**src/rtl/des_ahb_pkg.sv**
```systemverilog
// Shared definitions for the Triple DES AHB-Lite port: register map,
// register bit positions, AHB encodings and the block type.
package des_ahb_pkg;

   typedef logic [63:0] block_t;

   localparam logic [3:0] IDX_CTRL       = 4'd0;
   localparam logic [3:0] IDX_STATUS     = 4'd1;
   localparam logic [3:0] IDX_KEY0       = 4'd2;
   localparam logic [3:0] IDX_DATA_IN    = 4'd8;
   localparam logic [3:0] IDX_DATA_OUT   = 4'd9;
   localparam logic [3:0] IDX_RSVD_FIRST = 4'd10;

   localparam int CTRL_MODE  = 0;
   localparam int CTRL_FLUSH = 1;

   localparam int ST_IN_FULL   = 0;
   localparam int ST_IN_EMPTY  = 1;
   localparam int ST_OUT_FULL  = 2;
   localparam int ST_OUT_EMPTY = 3;
   localparam int ST_ERR       = 4;

   localparam logic [1:0] HTRANS_IDLE   = 2'b00;
   localparam logic [1:0] HTRANS_BUSY   = 2'b01;
   localparam logic [1:0] HTRANS_NONSEQ = 2'b10;
   localparam logic [1:0] HTRANS_SEQ    = 2'b11;

   localparam logic HRESP_OKAY  = 1'b0;
   localparam logic HRESP_ERROR = 1'b1;

   typedef enum logic [1:0] {
      IDLE,
      ERR1,
      ERR2
   } err_state_t;

endpackage

```
**src/rtl/des_block_fifo.sv**
```systemverilog
// Synchronous FIFO of 64-bit blocks with flush; a push on a full FIFO is
// accepted only when a pop frees a slot in the same cycle.
module des_block_fifo
   import des_ahb_pkg::*;
#(
   parameter int DEPTH = 4
) (
   input  logic                     clock,
   input  logic                     reset,
   input  logic                     flush,
   input  logic                     push,
   input  block_t                   push_data,
   input  logic                     pop,
   output block_t                   pop_data,
   output logic                     full,
   output logic                     empty,
   output logic [$clog2(DEPTH):0]   count
);

   localparam int PW = $clog2(DEPTH);

   block_t        mem [DEPTH];
   logic [PW-1:0] wr_ptr;
   logic [PW-1:0] rd_ptr;
   logic          do_push;
   logic          do_pop;

   assign do_pop   = pop && !empty;
   assign do_push  = push && (!full || do_pop);
   assign full     = (count == (PW+1)'(DEPTH));
   assign empty    = (count == '0);
   assign pop_data = mem[rd_ptr];

   // Pointers and occupancy; flush has priority so a same-cycle push is dropped.
   always_ff @(posedge clock) begin
      if (reset || flush) begin
         wr_ptr <= '0;
         rd_ptr <= '0;
         count  <= '0;
      end else begin
         if (do_push) wr_ptr <= wr_ptr + 1'b1;
         if (do_pop)  rd_ptr <= rd_ptr + 1'b1;
         count <= count + {{PW{1'b0}}, do_push} - {{PW{1'b0}}, do_pop};
      end
   end

   // Storage array; contents are don't-care while the FIFO is empty.
   always_ff @(posedge clock) begin
      if (do_push && !reset && !flush) mem[wr_ptr] <= push_data;
   end

endmodule

```
**src/rtl/ahb_des_port.sv**
```systemverilog
// AHB-Lite slave port for the Triple DES engine: register file, block
// FIFOs toward the core, half-word assembly for 32-bit buses and the
// two-cycle ERROR response.
module ahb_des_port
   import des_ahb_pkg::*;
#(
   parameter int DATA_W    = 64,
   parameter int IN_DEPTH  = 4,
   parameter int OUT_DEPTH = 4
) (
   input  logic              HCLK,
   input  logic              HRESET,
   input  logic              HSEL,
   input  logic              HWRITE,
   input  logic              HMASTLOCK,
   input  logic              HREADY,
   input  logic [1:0]        HTRANS,
   input  logic [2:0]        HSIZE,
   input  logic [2:0]        HBURST,
   input  logic [3:0]        HPROT,
   input  logic [31:0]       HADDR,
   input  logic [DATA_W-1:0] HWDATA,
   output logic [DATA_W-1:0] HRDATA,
   output logic              HREADYOUT,
   output logic              HRESP,
   output block_t            blk_data,
   output logic              blk_valid,
   input  logic              blk_ready,
   input  block_t            res_data,
   input  logic              res_valid,
   output logic              res_ready,
   output logic [191:0]      key,
   output logic              mode
);

   localparam int AL        = (DATA_W == 64) ? 3 : 2;
   localparam bit WIDE      = (DATA_W == 64);
   localparam int KEY_WORDS = 192 / DATA_W;
   localparam int IW        = $clog2(IN_DEPTH) + 1;
   localparam int OW        = $clog2(OUT_DEPTH) + 1;

   err_state_t    state, state_next;
   logic          addr_active, addr_error, addr_ok;
   logic [3:0]    addr_idx;
   logic          dp_valid, dp_write;
   logic [3:0]    dp_idx;
   logic          wr_commit, rd_commit, flush;
   logic          dp_in_push, dp_out_pop;
   logic          in_would_full, out_would_empty;
   logic          in_full, in_empty, out_full, out_empty;
   logic [IW-1:0] in_count;
   logic [OW-1:0] out_count;
   block_t        in_push_data, out_head;
   logic          in_half, out_half, err;
   logic [31:0]   in_lo;
   logic          key_hit;
   logic [2:0]    key_word;
   logic          unused_ok;

   assign unused_ok = ^{HMASTLOCK, HBURST, HPROT, HADDR[31:AL+4], HADDR[AL-1:0]};

   assign addr_active = HSEL && HREADY && (state != ERR1) &&
                        (HTRANS == HTRANS_NONSEQ || HTRANS == HTRANS_SEQ);
   assign addr_idx    = HADDR[AL+3:AL];

   assign wr_commit  = dp_valid && dp_write;
   assign rd_commit  = dp_valid && !dp_write;
   assign dp_in_push = wr_commit && dp_idx == IDX_DATA_IN && (WIDE || in_half);
   assign dp_out_pop = rd_commit && dp_idx == IDX_DATA_OUT && (WIDE || out_half);
   assign flush      = wr_commit && dp_idx == IDX_CTRL && HWDATA[CTRL_FLUSH];

   assign in_would_full   = (in_count == IW'(IN_DEPTH)) ||
                            (dp_in_push && in_count == IW'(IN_DEPTH - 1));
   assign out_would_empty = (out_count == '0) ||
                            (dp_out_pop && out_count == OW'(1));

   assign addr_error = addr_active &&
                       (addr_idx >= IDX_RSVD_FIRST || HSIZE != 3'(AL) ||
                        (HWRITE && addr_idx == IDX_DATA_IN && in_would_full) ||
                        (!HWRITE && addr_idx == IDX_DATA_OUT && out_would_empty));
   assign addr_ok    = addr_active && !addr_error;

   assign key_hit  = dp_idx >= IDX_KEY0 && dp_idx < IDX_KEY0 + 4'(KEY_WORDS);
   assign key_word = 3'(dp_idx - IDX_KEY0);

   assign in_push_data = WIDE ? block_t'(HWDATA) : {HWDATA[31:0], in_lo};
   assign blk_valid    = !in_empty;
   assign res_ready    = !out_full;

   des_block_fifo #(.DEPTH(IN_DEPTH)) u_in_fifo (
      .clock(HCLK), .reset(HRESET), .flush(flush),
      .push(dp_in_push), .push_data(in_push_data),
      .pop(blk_valid && blk_ready), .pop_data(blk_data),
      .full(in_full), .empty(in_empty), .count(in_count)
   );

   des_block_fifo #(.DEPTH(OUT_DEPTH)) u_out_fifo (
      .clock(HCLK), .reset(HRESET), .flush(flush),
      .push(res_valid && res_ready), .push_data(res_data),
      .pop(dp_out_pop), .pop_data(out_head),
      .full(out_full), .empty(out_empty), .count(out_count)
   );

   // Error response state register.
   always_ff @(posedge HCLK) begin
      if (HRESET) state <= IDLE;
      else        state <= state_next;
   end

   // ERROR takes a stalled first cycle then a ready second cycle.
   always_comb begin
      state_next = IDLE;
      HREADYOUT  = 1'b1;
      HRESP      = HRESP_OKAY;
      case (state)
         IDLE: begin
            if (addr_error) state_next = ERR1;
         end
         ERR1: begin
            state_next = ERR2;
            HREADYOUT  = 1'b0;
            HRESP      = HRESP_ERROR;
         end
         ERR2: begin
            HRESP = HRESP_ERROR;
            if (addr_error) state_next = ERR1;
         end
         default: state_next = IDLE;
      endcase
   end

   // Address phase capture; rejected transfers never reach a data phase.
   always_ff @(posedge HCLK) begin
      if (HRESET) begin
         dp_valid <= 1'b0;
         dp_write <= 1'b0;
         dp_idx   <= '0;
      end else begin
         dp_valid <= addr_ok;
         dp_write <= HWRITE;
         dp_idx   <= addr_idx;
      end
   end

   // Register file and half-word phase flags, updated at the end of the data phase.
   always_ff @(posedge HCLK) begin
      if (HRESET) begin
         key      <= '0;
         mode     <= 1'b0;
         err      <= 1'b0;
         in_half  <= 1'b0;
         out_half <= 1'b0;
         in_lo    <= '0;
      end else begin
         if (addr_error)
            err <= 1'b1;
         else if (wr_commit && dp_idx == IDX_STATUS && HWDATA[ST_ERR])
            err <= 1'b0;
         if (wr_commit && dp_idx == IDX_CTRL)
            mode <= HWDATA[CTRL_MODE];
         if (wr_commit && key_hit)
            key[key_word*DATA_W +: DATA_W] <= HWDATA;
         if (flush) begin
            in_half  <= 1'b0;
            out_half <= 1'b0;
         end else begin
            if (!WIDE && wr_commit && dp_idx == IDX_DATA_IN) begin
               if (!in_half) in_lo <= HWDATA[31:0];
               in_half <= !in_half;
            end
            if (!WIDE && rd_commit && dp_idx == IDX_DATA_OUT)
               out_half <= !out_half;
         end
      end
   end

   // Read data mux, driven only during an accepted read data phase.
   always_comb begin
      HRDATA = '0;
      if (rd_commit) begin
         case (dp_idx)
            IDX_CTRL:     HRDATA[CTRL_MODE] = mode;
            IDX_STATUS: begin
               HRDATA[ST_IN_FULL]   = in_full;
               HRDATA[ST_IN_EMPTY]  = in_empty;
               HRDATA[ST_OUT_FULL]  = out_full;
               HRDATA[ST_OUT_EMPTY] = out_empty;
               HRDATA[ST_ERR]       = err;
            end
            IDX_DATA_OUT: HRDATA = DATA_W'(out_head >> (out_half ? 32 : 0));
            default: begin
               if (key_hit) HRDATA = key[key_word*DATA_W +: DATA_W];
            end
         endcase
      end
   end

endmodule

```
**config.mk**
```make
export PLATFORM = ihp-sg13g2
export DESIGN_NAME = ahb_des_port
export DESIGN_NICKNAME = d
export VERILOG_FILES = /design/src/rtl/des_ahb_pkg.sv /design/src/rtl/des_block_fifo.sv /design/src/rtl/ahb_des_port.sv
export SDC_FILE = /design/constraint.sdc
export NUM_CORES = 1
export LEC_CHECK = 0
export ABC_AREA = 1
export BUFFER_PORTS_ARGS = -buffer_cell sg13g2_buf_4
export CAP_MARGIN = 20
export CORE_UTILIZATION = 35
export DETAILED_ROUTE_END_ITERATION = 8
export MAX_ROUTING_LAYER = Metal4
export PLACE_DENSITY = 0.63
export SLEW_MARGIN = 0
export SYNTH_ARGS = -nofsm -noshare
export SYNTH_HDL_FRONTEND = slang
export SYNTH_SLANG_ARGS = --single-unit
```
**constraint.sdc**
```tcl
create_clock -name HCLK -period 1.31 [get_ports HCLK]
set_clock_uncertainty 0.1 [all_clocks]
set_input_delay 0.3275 -clock HCLK [delete_from_list [all_inputs] [get_ports HCLK]]
set_output_delay 0.3275 -clock HCLK [all_outputs]
set_load 0.01 [all_outputs]
```
Word level (Yosys, flattened, before mapping)
Memory sizes are Yosys's and may differ from the RTL's. A register that Yosys moved wholly into a read port is not among the register bits.
Index checks and enable logic that the tools add are counted.
{"block": "totals", "reg_bits": 216, "latchBits": 0, "ramBits": 512, "romBits": 0, "input_bits": 180, "out_inout_bits": 325, "wordCells": 123, "n_memories": 2}
{"memory": "u_in_fifo.mem", "depth": 4, "word_bits": 64, "rd": 1, "rd_ports_with_merged_regs": 1, "write_ports": 1, "line_no": "des_block_fifo.sv:22", "rtl": "block_t mem [DEPTH];"}
{"memory": "u_out_fifo.mem", "depth": 4, "word_bits": 64, "rd": 1, "rd_ports_with_merged_regs": 1, "write_ports": 1, "line_no": "des_block_fifo.sv:22"}
{"block": "classes", "addsub": 10, "n_mul": 0, "div_mod_pow": 0, "magnitude_cmp": 3, "eq_ne": 15, "n_shift": 3, "n_mux": 20, "bitwise_logic": 0, "reduce_logical": 57}
{"operator": "$bwmux 192", "n": 1}
{"operator": "$shift 64x34->192 const A", "n": 1}
{"operator": "$shiftx 192x10->64", "n": 1}
{"operator": "$shiftx 64x34->192", "n": 1}
{"operator": "$mux 64", "n": 2}
{"operator": "$pmux 59 s2", "n": 1}
{"operator": "$neg 9->34", "n": 1}
{"operator": "$logic_and 1x1->1", "n": 31}
{"operator": "$eq 4x4->1 const B", "n": 4}
{"operator": "$pmux 4 s3", "n": 1}
{"operator": "$logic_not 1->1", "n": 9}
{"operator": "$logic_or 1x1->1", "n": 9}
{"operator": "$mux 1", "n": 9}
{"operator": "$add 2x1->2 const B", "n": 4}
{"operator": "$mux 2", "n": 4}
{"operator": "$add 3x1->3", "n": 2}
{"operator": "$eq 2x2->1 const B", "n": 3}
{"operator": "$eq 3x3->1 const B", "n": 2}
{"operator": "$logic_not 3->1", "n": 2}
{"operator": "$reduce_or 2->1", "n": 3}
{"operator": "$sub 3x1->3", "n": 2}
{"operator": "$eq 4x1->1 const B", "n": 1}
{"operator": "$ge 4x2->1 const B", "n": 1}
{"operator": "$ge 4x4->1 const B", "n": 1}
{"operator": "12 further kinds", "n": 12}

Longest topological paths before layout
Gate-level depths: netlist of run 1.
{"block": "logic_depth", "depth_word": 10, "mapped_depth": 14, "mapped_depth_nobuf": 11}

Hierarchy
A second synthesis of run 1 with hierarchy kept.
{"block": "unflattened", "hier_cells": 3515, "hier_area_um2": 63885.6}
{"module": "des_block_fifo (u_in_fifo)", "instances": 1, "cells_each": 1319, "area_per_inst_um2": 23494.1, "seq_area_each_um2": 12982.0}
{"module": "des_block_fifo (u_out_fifo)", "instances": 1, "cells_each": 968, "area_per_inst_um2": 21881.1, "seq_area_each_um2": 12982.0}
{"module": "ahb_des_port", "instances": 1, "cells_each": 1228, "area_per_inst_um2": 18510.4, "seq_area_each_um2": 9895.7}

Worst setup path after synthesis of run 1
No wires, ideal clock.
{"block": "synth_path", "path_type": "flip-flop to output port", "from": "reg dp_idx[1]", "to": "out HRDATA[10]", "t_arrival_ns": 0.949, "required_ns": 0.882, "slack_ns": -0.067, "path_stages_with_launch": 9, "path_buffers": 3, "path_cell_list": "dfrbpq_1 buf_8 nor2_2 nand2_2 a21oi_2 nand2_1 buf_2 buf_1 o21ai_1"}
{"block": "synth_via", "elab_chain_cells": 5, "word_cells_on_any_way": 12, "classes_between": "1 x add/sub; 2 x order compare; 2 x eq/ne; 1 x shift; 3 x mux; 3 x reduce/logical"}
{"item": "from (decl)", "line_no": "ahb_des_port.sv:46", "rtl": "logic [3:0] dp_idx;"}
{"item": "from (signal assigned)", "line_no": "ahb_des_port.sv:141", "rtl": "dp_idx <= addr_idx;"}
{"item": "$sub 3x2->3, or another cell as far along", "line_no": "ahb_des_port.sv:84", "rtl": "assign key_word = 3'(dp_idx - IDX_KEY0);"}
{"item": "$shiftx 192x10->64 / $logic_and 1x1->1 (equally long branches)", "line_no": "ahb_des_port.sv:192, ahb_des_port.sv:83"}
{"item": "$mux 64", "line_no": "ahb_des_port.sv:192", "rtl": "if (key_hit) HRDATA = key[key_word*DATA_W +: DATA_W];"}
{"item": "$pmux 59 s2 (*)", "line_no": "ahb_des_port.sv:181", "rtl": "case (dp_idx)"}
{"item": "$mux 64 (*)", "line_no": "ahb_des_port.sv:180", "rtl": "if (rd_commit) begin"}
{"item": "to (decl)", "line_no": "ahb_des_port.sv:23", "rtl": "output logic [DATA_W-1:0] HRDATA,"}
Mark *: on every way between the ends. The rest lies on a longest branch, timed or not.

Worst setup path after layout of run 1
{"block": "layout_path", "from": "reg dp_idx[1]", "to": "out HRDATA[55]"}
Same word-level chain as after synthesis.

==> results by group, run 1 <==
Status
  – Outcome: finished with violations
  – Failing checks: max-fanout violations, negative setup slack

Clocking
  – CTS tree: built
  – Max clock buf depth: 3
  – Clk sinks: 732
  – Root buffer cell: buf_16
  – Clock Latency Late Sink: 0.36 ns
  – Clock slew at reported path FFs: 0.03 ns
  – TritonCTS Buffers: 109
  – # H-tree levels: 4

Critical path
  – CP Cell Sequence: buf_8 > nor2_2 > nand2_2 > a21oi_2 > nand2_2 > buf_8 > buf_8 > buf_16 > buf_16 > buf_16 > o21ai_1 > buf_4
  – Crit-path max FO: 7
  – CP startpoint kind: flip-flop
  – Critical path capture point type: primary output
  – Max stage delay on crit path: 0.20 ns
  – Worst EP required: 0.88 ns
  – Critical-path top delay cell: dfrbpq_2
  – Crit path kind: reg2out
  – WP data arrival: 1.69 ns

Place
  – HPWL after DPL: 136 mm
  – Placed instance count: 5473
  – Port Buffer Count: 467
  – RePlAce Congestion: 0.688

Routing
  – DR iter-0 viols: 2104
  – Initial DRT Pass Iterations: 7
  – Antenna Nets Post-Route: 0
  – Routed Wire Length: 173 mm
  – Routed len/inst: 30.2 um
  – Vias per Instance: 5.64
  – DRC Markers: 0
  – Vias: 32300

Power
  – Worst vdd ir: 26.5 mV
  – PD cells: 645 mW/mm^2
  – Tot Pwr: 62.4 mW
  – Leak pwr: 6150 nW

Logic synthesis
  – Area leader, netlist: dfrbpq_1
  – Post-synthesis register bit count: 732
  – Top cell type's share of synthesized area: 56.2%
  – Cells after Synth: 3864
  – Mean Syn Cell Area: 16.5 um^2
  – Ys Warns: 1
  – Library cells used by synthesis: 30
  – Area contributors post-synth: dfrbpq_1 (56%), o21ai_1 (13%), nand2_1 (7.1%), a21oi_1 (6.5%), buf_8 (3.7%)
  – Main flop type after synthesis: dfrbpq_1
  – Sequential area share after synthesis: 56.2%
  – Mapped Area: 0.0638 mm^2

Die
  – Die area: 0.213 mm^2
  – Row count: 112
  – IO Pins: 505
  – Die width: 462 um
  – DIE HEIGHT: 462 um
  – Core region area: 0.180 mm^2
  – Initial core utilization: 35.3%
  – Tap cells: 0

Timing
  – Fin Hold WS: 0.0919 ns
  – Final Setup Violations: 855
  – Unrepaired setup endpoints after global routing: true
  – Worst-Margin Slew: 0.444 ns
  – Max Slew Vio Count: 0
  – Max-fanout violation count: 1
  – Fin crit period: 2.11 ns
  – Max Freq: 473 MHz
  – Final WS setup: -0.805 ns
  – Post-Route Setup TNS: -366.15 ns
  – Worst slew margin relative to its limit: 82.3%
  – Fin crit share: 161%
  – Hold Vio Cnt, Final: 0

GRT
  – First-pass GRT wire length: 245 mm
  – GRT Total Usage: 13.8%
  – Antenna violations before repair: 1
  – Vias in the first global route: 32100
  – Grt ovf: 0
  – Largest net degree at the start of global routing: 17

Cells and area
  – Area grow syn2layout: 51.7%
  – Non-filler cells, final: 5735
  – Commonest cells after routing, fill and taps aside: o21ai_1 (896), tiehi (732), dfrbpq_1 (726)
  – Fin nets: 5912
  – Fraction of layout cells with a size suffix above 1: 27.3%
  – Commonest non-fill, non-tap cell in the layout: o21ai_1
  – Antenna fix cells: 0

Run
  – Max-capacitance violation count: 0

Min path
  – Worst Hold Class: in2reg
[state kept, by name, indices dropped and copies added, names as in the netlist, 2 cells and up, named ones only]
name and count:
dp_idx 4, u_in_fifo.wr_ptr 2, u_in_fifo.mem 256, u_in_fifo.count 3, u_in_fifo.rd_ptr 2, u_out_fifo.wr_ptr 2
u_out_fifo.mem 256, state 2, u_out_fifo.count 3, u_out_fifo.rd_ptr 2, key 192
[final timing paths]
check | from | endpoint | slack (ns) | cells past startpoint
worst max-delay path | dp_idx[1] | HRDATA[55] | -0.80 | 12
worst max register to register | dp_idx[1] | u_out_fifo.count[1] | -0.80 | 24
worst min-delay path | HWDATA[8] | key[8] | 0.09 | 3
worst min register to register | u_in_fifo.mem[1][8] | u_in_fifo.mem[1][8] | 0.18 | 2
[cell type report]
| class | instances | area, um^2 |
|---|---|---|
| clock inverters | 1 | 10.9 |
| tie cells | 732 | 5310 |
| flip-flops and latches | 732 | 35900 |
| multi-input cells | 2389 | 22200 |
| clock buffers | 113 | 5130 |
| inverters | 423 | 2340 |
| fillers | 9574 | 83700 |
| repair buffers | 1345 | 25800 |
[repair_timing]
action / in CTS / in global routing
hold buffers: 50 / 0
resized for setup: 376 / 527
endpoints found under the hold margin: 82 / 0
endpoints found under the setup margin: 872 / 884
setup buffers: 57 / 66
pin swaps: 98 / 34
[where the power goes]
| group | total [mW] | internal [mW] | switching [mW] |
|---|---|---|---|
| Combinational | 8.46 | 4.60 | 3.86 |
| Clock | 19.3 | 12.5 | 6.82 |
| Sequential | 34.6 | 33.6 | 0.959 |
[per-stage QoR]
step	cell area, um^2	setup slack, ns	utilization, %
6_report	96700	-0.805	53.6
5_1_grt	96700	-0.955	53.6
4_1_cts	90800	-0.853	50.3
3_5_place_dp	81200	-0.658	45.0
3_3_place_gp	81200	-0.675	45.0
2_1_floorplan	69200	-0.00705	-
[cells by family after synthesis]
group / share of synthesized area [%]
AND/OR/NAND/NOR: 11.1
other: 0.0114
flip-flops: 56.2
buffers and inverters: 10.7
XOR/XNOR: 0.0911
AO/OA/AOI/OAI: 21.8
[critical path, delay by kind of cell (launching register included)]
family / cells / cell delay (ns)
AO/OA/AOI/OAI: 2 / 0.21
buffers and inverters: 7 / 0.62
flip-flops: 1 / 0.20
AND/OR/NAND/NOR: 3 / 0.29
[routing by layer]
| layer | vias to the layer above | track usage [%] | wire length (um) |
|---|---|---|---|
| Metal5 | - | - | 0 |
| Metal4 | 0 | 0.265 | 6250 |
| Metal3 | 804 | 16.7 | 78200 |
| Metal2 | 14900 | 23.6 | 88600 |
| Metal1 | 16600 | - | - |
[Yosys cell counts, drive strengths merged (4+ instances only)]
master    n
nand4     4
a22oi    66
a21oi   457
nor2     94
nor3     16
inv     423
o21ai   896
nand3    80
nand2b    5
nand2   693
dfrbpq  732
nor2b     9
buf     319
a221oi   63
(Power assumes the default switching activity.)
==> run 2: changes to the inputs <==
--- a/config.mk
+++ b/config.mk
@@ -5,8 +5,8 @@
 export SDC_FILE = /design/constraint.sdc
 export NUM_CORES = 1
 export LEC_CHECK = 0
-export ABC_AREA = 1
-export BUFFER_PORTS_ARGS = -buffer_cell sg13g2_buf_4
+export ABC_AREA = 0
+export BUFFER_PORTS_ARGS = -buffer_cell sg13g2_buf_2
 export CAP_MARGIN = 20
 export CORE_UTILIZATION = 35
 export DETAILED_ROUTE_END_ITERATION = 8
==> run 2 against run 1 <==
  * The flow still finishes with violations (max-fanout violations, negative setup slack)
  * Flip-flop and latch count unchanged
  * Highest routed layer unchanged
  * Critical path type unchanged
  * Area after synthesis down 1.9%
  * Total power is 8.8% lower
  * Global-route usage is 0.71 points lower
  * Largest power group unchanged
  * Synthesized cell count down 32%
  * Clock power barely moved
==> results by group, run 2 <==
Clocking
  – CTS tree: built
  – Max clock buf depth: 3
  – Clk sinks: 732
  – Clock slew at reported path FFs: 0.02 ns
  – # H-tree levels: 4
  – Root buffer cell: buf_16
  – Clock Latency Late Sink: 0.35 ns
  – TritonCTS Buffers: 109

Critical path
  – Critical path origin: dp_idx[1]
  – CP dominant cell by count: buf_16
  – Crit-path max FO: 7
  – WP data arrival: 1.60 ns
  – Crit path kind: reg2out
  – Max stage delay on crit path: 0.22 ns
  – Critical-path top delay cell: dfrbpq_2
  – Reg2Reg Depth: 11
  – Worst EP required: 0.88 ns
  – Critical path capture point type: primary output
  – Reg2reg start: dp_idx[1]
  – R2R Setup Slk: -0.44 ns
  – CP Cell Sequence: buf_16 > buf_1 > nand2b_1 > nor3_2 > buf_8 > buf_2 > buf_16 > buf_16 > nand2_2 > o21ai_1 > buf_2
  – CP startpoint kind: flip-flop
  – R2r endpoint: u_in_fifo.mem[0][7]
  – Setup crit end: HRDATA[62]

Cells and area
  – Fin nets: 4471
  – Multi-input gate area: 0.0232 mm^2
  – Commonest non-fill, non-tap cell in the layout: tiehi
  – Fin area: 0.0850 mm^2
  – Non-filler cells, final: 4295
  – Final Util: 48.0%
  – Antenna fix cells: 0
  – Fraction of layout cells with a size suffix above 1: 23.3%
  – Top flop regs: u_in_fifo.mem (256), u_out_fifo.mem (256), key (192)
  – Layout fillers: 9719
  – Storage cell area: 0.0359 mm^2
  – Area grow syn2layout: 35.9%
  – Commonest cells after routing, fill and taps aside: tiehi (732), dfrbpq_1 (728), mux2_1 (575)

Logic synthesis
  – Top cell type's share of synthesized area: 57.3%
  – Most common cell in the netlist: dfrbpq_1
  – Area leader, netlist: dfrbpq_1
  – Library cells used by synthesis: 36
  – Post-synthesis register bit count: 732
  – Ys Warns: 1
  – Area contributors post-synth: dfrbpq_1 (57%), mux2_1 (17%), mux4_1 (7.8%), nand2_1 (5.3%), a21oi_1 (2.9%)
  – Cells after Synth: 2627
  – Sequential area share after synthesis: 57.3%
  – Post-synth top cells: dfrbpq_1 (732), mux2_1 (579), nand2_1 (453)
  – Mapped Area: 0.0625 mm^2
  – Main flop type after synthesis: dfrbpq_1
  – Mean Syn Cell Area: 23.8 um^2

GRT
  – Largest net degree at the start of global routing: 17
  – First-pass GRT wire length: 223 mm
  – Grt ovf: 0
  – Antenna violations before repair: 0
  – Vias in the first global route: 26500
  – GRT Total Usage: 13.1%

Routing
  – Routed Wire Length: 157 mm
  – DRC Markers: 0
  – Antenna Nets Post-Route: 0
  – Vias per Instance: 5.65
  – Initial DRT Pass Iterations: 5
  – DR iter-0 viols: 1087
  – Routed len/inst: 36.5 um
  – Vias: 24300

Timing
  – Worst-Margin Slew: 0.361 ns
  – Final WS setup: -0.722 ns
  – Hold Vio Cnt, Final: 0
  – Fin crit share: 155%
  – Unrepaired setup endpoints after global routing: true
  – Fin crit period: 2.03 ns
  – Max-fanout violation count: 1
  – Max Slew Vio Count: 0
  – Final Setup Violations: 849
  – Worst slew margin relative to its limit: 85.6%
  – Max Freq: 492 MHz

Power
  – Leak pwr: 6470 nW
  – PD cells: 669 mW/mm^2
  – Worst vdd ir: 15.6 mV
  – Tot Pwr: 56.9 mW

Place
  – Pre-CTS setup slack: -0.505 ns
  – RePlAce Congestion: 0.674
  – Port Buffer Count: 467
  – Post-Place Cell Area: 0.0759 mm^2
  – HPWL after DPL: 124 mm
  – Placed instance count: 4053

Die
  – Initial core utilization: 35.3%
  – Die width: 458 um
  – Die area: 0.209 mm^2
  – Core region area: 0.177 mm^2
  – Row count: 111
  – Tap cells: 0
  – IO Pins: 505
  – DIE HEIGHT: 458 um

Status
  – Failing checks: max-fanout violations, negative setup slack
  – Outcome: finished with violations

Min path
  – Worst Hold Class: in2reg

Run
  – Max-capacitance violation count: 0
run 2: how the worst min path moves through the flow:
stage	startpoint	endpoint	slack, ns	cells after the start
after detailed placement	key[146]	key[146]	0.20	2
after global routing	HWDATA[3]	key[131]	0.005	3
after global placement	key[76]	key[76]	0.20	2
final	res_data[52]	u_out_fifo.mem[2][52]	0.10	2
after floorplan	u_in_fifo.mem[1][10]	u_in_fifo.mem[1][10]	0.20	1
after CTS	HWDATA[55]	key[119]	0.001	3
run 2: stage by stage:
step | setup TNS (ns) | hold WS [ns]
floorplan | -64.91 | 0.198
global placement | -221.98 | 0.196
detailed placement | -235.34 | 0.204
CTS | -283.08 | 0.00103
global route | -353.45 | 0.00498
finish | -233.37 | 0.104
run 2: area by class of cell:
class	instances	area share, %
flip-flops and latches	732	42.2
multi-input cells	1605	27.3
repair buffers	1096	18.1
tie cells	732	6.25
clock buffers	114	6.06
inverters	15	0.0982
clock inverters	1	0.00640
run 2: cells by family (layout without fill, tap and decap cells):
logic type | after synthesis | after routing | synth area share [%]
other | 1 | 732 | 0.0116
and+or+nand+nor | 545 | 545 | 6.75
AOI/OAI and AO/OA | 343 | 343 | 5.20
xor gates and xnor gates | 10 | 10 | 0.232
DFF | 732 | 732 | 57.3
muxes | 707 | 707 | 24.6
buffers and inverters | 289 | 1226 | 5.86
run 2: power breakdown:
| part | internal, mW | switching [mW] |
|---|---|---|
| logic | 2.04 | 1.29 |
| registers | 33.4 | 0.788 |
| clock network | 12.6 | 6.79 |
run 2: what timing repair did:
action	in CTS	in global routing
resized for setup	162	77
setup endpoints to repair	868	883
pin swaps	61	33
hold endpoints to repair	196	26
setup buffers	33	21
hold buffers	74	7
cloned	0	0
run 2: metal layers:
layer / routed length [um] / vias to the layer above / global-route usage (%)
Metal1: - / 12600 / -
Metal5: 0 / - / -
Metal4: 2630 / 0 / 0.160
Metal2: 79100 / 11300 / 21.5
Metal3: 75000 / 298 / 16.6
run 2: worst max-delay path, delay by kind of cell, from the launching register on:
kind / cells / cell delay, ns
and+or+nand+nor: 3 / 0.28
AOI/OAI and AO/OA: 1 / 0.06
DFF: 1 / 0.22
buffers and inverters: 7 / 0.70
==> run 3: changes to the inputs <==
--- a/config.mk
+++ b/config.mk
@@ -11,7 +11,6 @@
 export CORE_UTILIZATION = 35
 export DETAILED_ROUTE_END_ITERATION = 8
 export MAX_ROUTING_LAYER = Metal4
-export PLACE_DENSITY = 0.63
 export SLEW_MARGIN = 0
 export SYNTH_ARGS = -nofsm -noshare
 export SYNTH_HDL_FRONTEND = slang
==> run 3 against run 2 <==
  * Flip-flop and latch count unchanged
  * Largest cell class unchanged
  * Final cell count is 0.98% lower
  * Clock power about the same
  * Fmax up 5.2%
  * Highest routed layer unchanged
  * Total power barely moved
  * Non-clock buffer count fell by 41
  * Global-route usage decreased by 0.38 points
  * The run still ends with max-fanout violations, negative setup slack unresolved
  * Worst hold slack worse by 0.016 ns
  * Register-to-register slack improved by 0.05 ns
  * Combinational power is essentially flat
  * Utilization rose by 0.084 points
  * Final area grew 0.18%
==> results by group, run 3 (synthesized netlist as in run 2, its figures left out) <==
Routing
  – Routed len/inst: 36.2 um
  – Vias per Instance: 5.74
  – Vias: 24400
  – Wire length on Metal3: 71.3 mm
  – DRC Markers: 0
  – Initial DRT Pass Iterations: 5
  – WL Metal2: 79.7 mm
  – Antenna Nets Post-Route: 0
  – Routed Wire Length: 154 mm
  – Wire length on Metal4: 2.83 mm
  – DR iter-0 viols: 1272

Cells and area
  – Antenna fix cells: 0
  – Fin area: 0.0851 mm^2
  – Commonest cells after routing, fill and taps aside: tiehi (732), dfrbpq_1 (725), mux2_1 (576)
  – Commonest non-fill, non-tap cell in the layout: tiehi
  – Final Util: 48.0%
  – Fin nets: 4430
  – Top flop regs: u_in_fifo.mem (256), u_out_fifo.mem (256), key (192)
  – Fraction of layout cells with a size suffix above 1: 25.1%
  – Area grow syn2layout: 36.2%

Timing
  – Worst slew margin relative to its limit: 87.6%
  – Hold Vio Cnt, Final: 0
  – Max-fanout violation count: 1
  – Max Freq: 518 MHz
  – Fin Hold WS: 0.0878 ns
  – Final WS setup: -0.621 ns
  – Fin crit share: 147%
  – Unrepaired setup endpoints after global routing: true
  – Final Setup Violations: 852
  – Max Slew Vio Count: 0
  – Worst-Margin Slew: 0.310 ns
  – Post-Route Setup TNS: -235.04 ns
  – Fin crit period: 1.93 ns

Critical path
  – Critical-path top delay cell: o21ai_1
  – Worst EP required: 0.88 ns
  – Max stage delay on crit path: 0.30 ns
  – Buf/Inv on CP: 3
  – Crit-path max FO: 7
  – Critical path capture point type: primary output
  – Crit path kind: reg2out
  – Top delay family on crit path: compound AO/OA/AOI/OAI gates
  – CP startpoint kind: flip-flop
  – WP data arrival: 1.50 ns
  – CP Cell Sequence: inv_2 > nor2_2 > buf_8 > a22oi_1 > o21ai_1 > buf_2

Min path
  – Worst Hold Class: in2reg

Status
  – Failing checks: max-fanout violations, negative setup slack
  – Outcome: finished with violations

Place
  – HPWL after DPL: 120 mm
  – Pre-CTS setup slack: -0.548 ns
  – RePlAce Congestion: 0.681
  – Port Buffer Count: 467
  – Post-Place Cell Area: 0.0754 mm^2

GRT
  – Largest net degree at the start of global routing: 17
  – GRT busiest layer: Metal2
  – Vias in the first global route: 25900
  – Grt ovf: 0
  – Metal2 Resource Use GR: 21.6%
  – GRT Total Usage: 12.7%
  – Metal3 Use GR: 15.7%
  – First-pass GRT wire length: 218 mm
  – Metal4 Use GR: 0.00790%
  – Antenna violations before repair: 0

Power
  – Leak pwr: 6490 nW
  – Worst vdd ir: 36.8 mV
  – PD cells: 668 mW/mm^2

Die
  – DIE HEIGHT: 458 um
  – Core region area: 0.177 mm^2
  – Row count: 111
  – Initial core utilization: 35.3%
  – Die width: 458 um
  – Die area: 0.209 mm^2
  – IO Pins: 505
  – Tap cells: 0

Clocking
  – # H-tree levels: 4
  – Clock slew at reported path FFs: 0.03 ns
  – CTS tree: built
  – Clock Latency Late Sink: 0.35 ns
  – Clk sinks: 732
  – Max clock buf depth: 3
  – TritonCTS Buffers: 109
  – Root buffer cell: buf_16

Run
  – Max-capacitance violation count: 0
## run 3: changes by cell type in the layout (fill, tap and decap cells not counted), sizes merged
cell | before | now
dlygate4sd3 | 81 | 64
buf | 1129 | 1104
## run 3: through the flow
| stage | std cells | total power, mW |
|---|---|---|
| CTS | 4208 | 57.0 |
| global placement | 4011 | 37.5 |
| floorplan | 3358 | 36.5 |
| global route | 4253 | 58.4 |
| finish | 4253 | 56.9 |
| detailed placement | 4013 | 37.6 |
## run 3: metal layers
layer | vias up | part of all wire, %
Metal5 | - | 0
Metal4 | 0 | 1.8
Metal3 | 419 | 46
Metal2 | 11400 | 52
Metal1 | 12600 | -
## run 3: area by class of cell
type,instances,area [um^2]
sequential,732,35900
clock buffer,113,5130
fill,9616,92100
timing repair buffer,1055,15200
inverter,15,88.9
clock inverter,1,10.9
multi-input combinational,1605,23500
tie,732,5310
## run 3: path summary, 6_finish.rpt
path / start / end / slack, ns / cells after the start
max: dp_idx[1] / HRDATA[38] / -0.62 / 6
max reg2reg: dp_idx[1] / u_in_fifo.mem[1][6] / -0.39 / 9
min reg2reg: key[31] / key[31] / 0.21 / 2
min: res_data[3] / u_out_fifo.mem[2][3] / 0.09 / 2
## run 3: timing repair
action,4_1_cts,5_1_grt
setup buffers,30,40
hold buffers,52,12
setup endpoints to repair,857,875
hold endpoints to repair,152,20
resized for setup,123,215
pin swaps,36,86
## run 3: where the power goes
| part | switching [mW] | total [mW] | internal, mW |
|---|---|---|---|
| registers | 0.799 | 34.2 | 33.4 |
| clock network | 6.82 | 19.4 | 12.5 |
| logic | 1.35 | 3.35 | 2.00 |
| total | 8.97 | 56.9 | 47.9 |
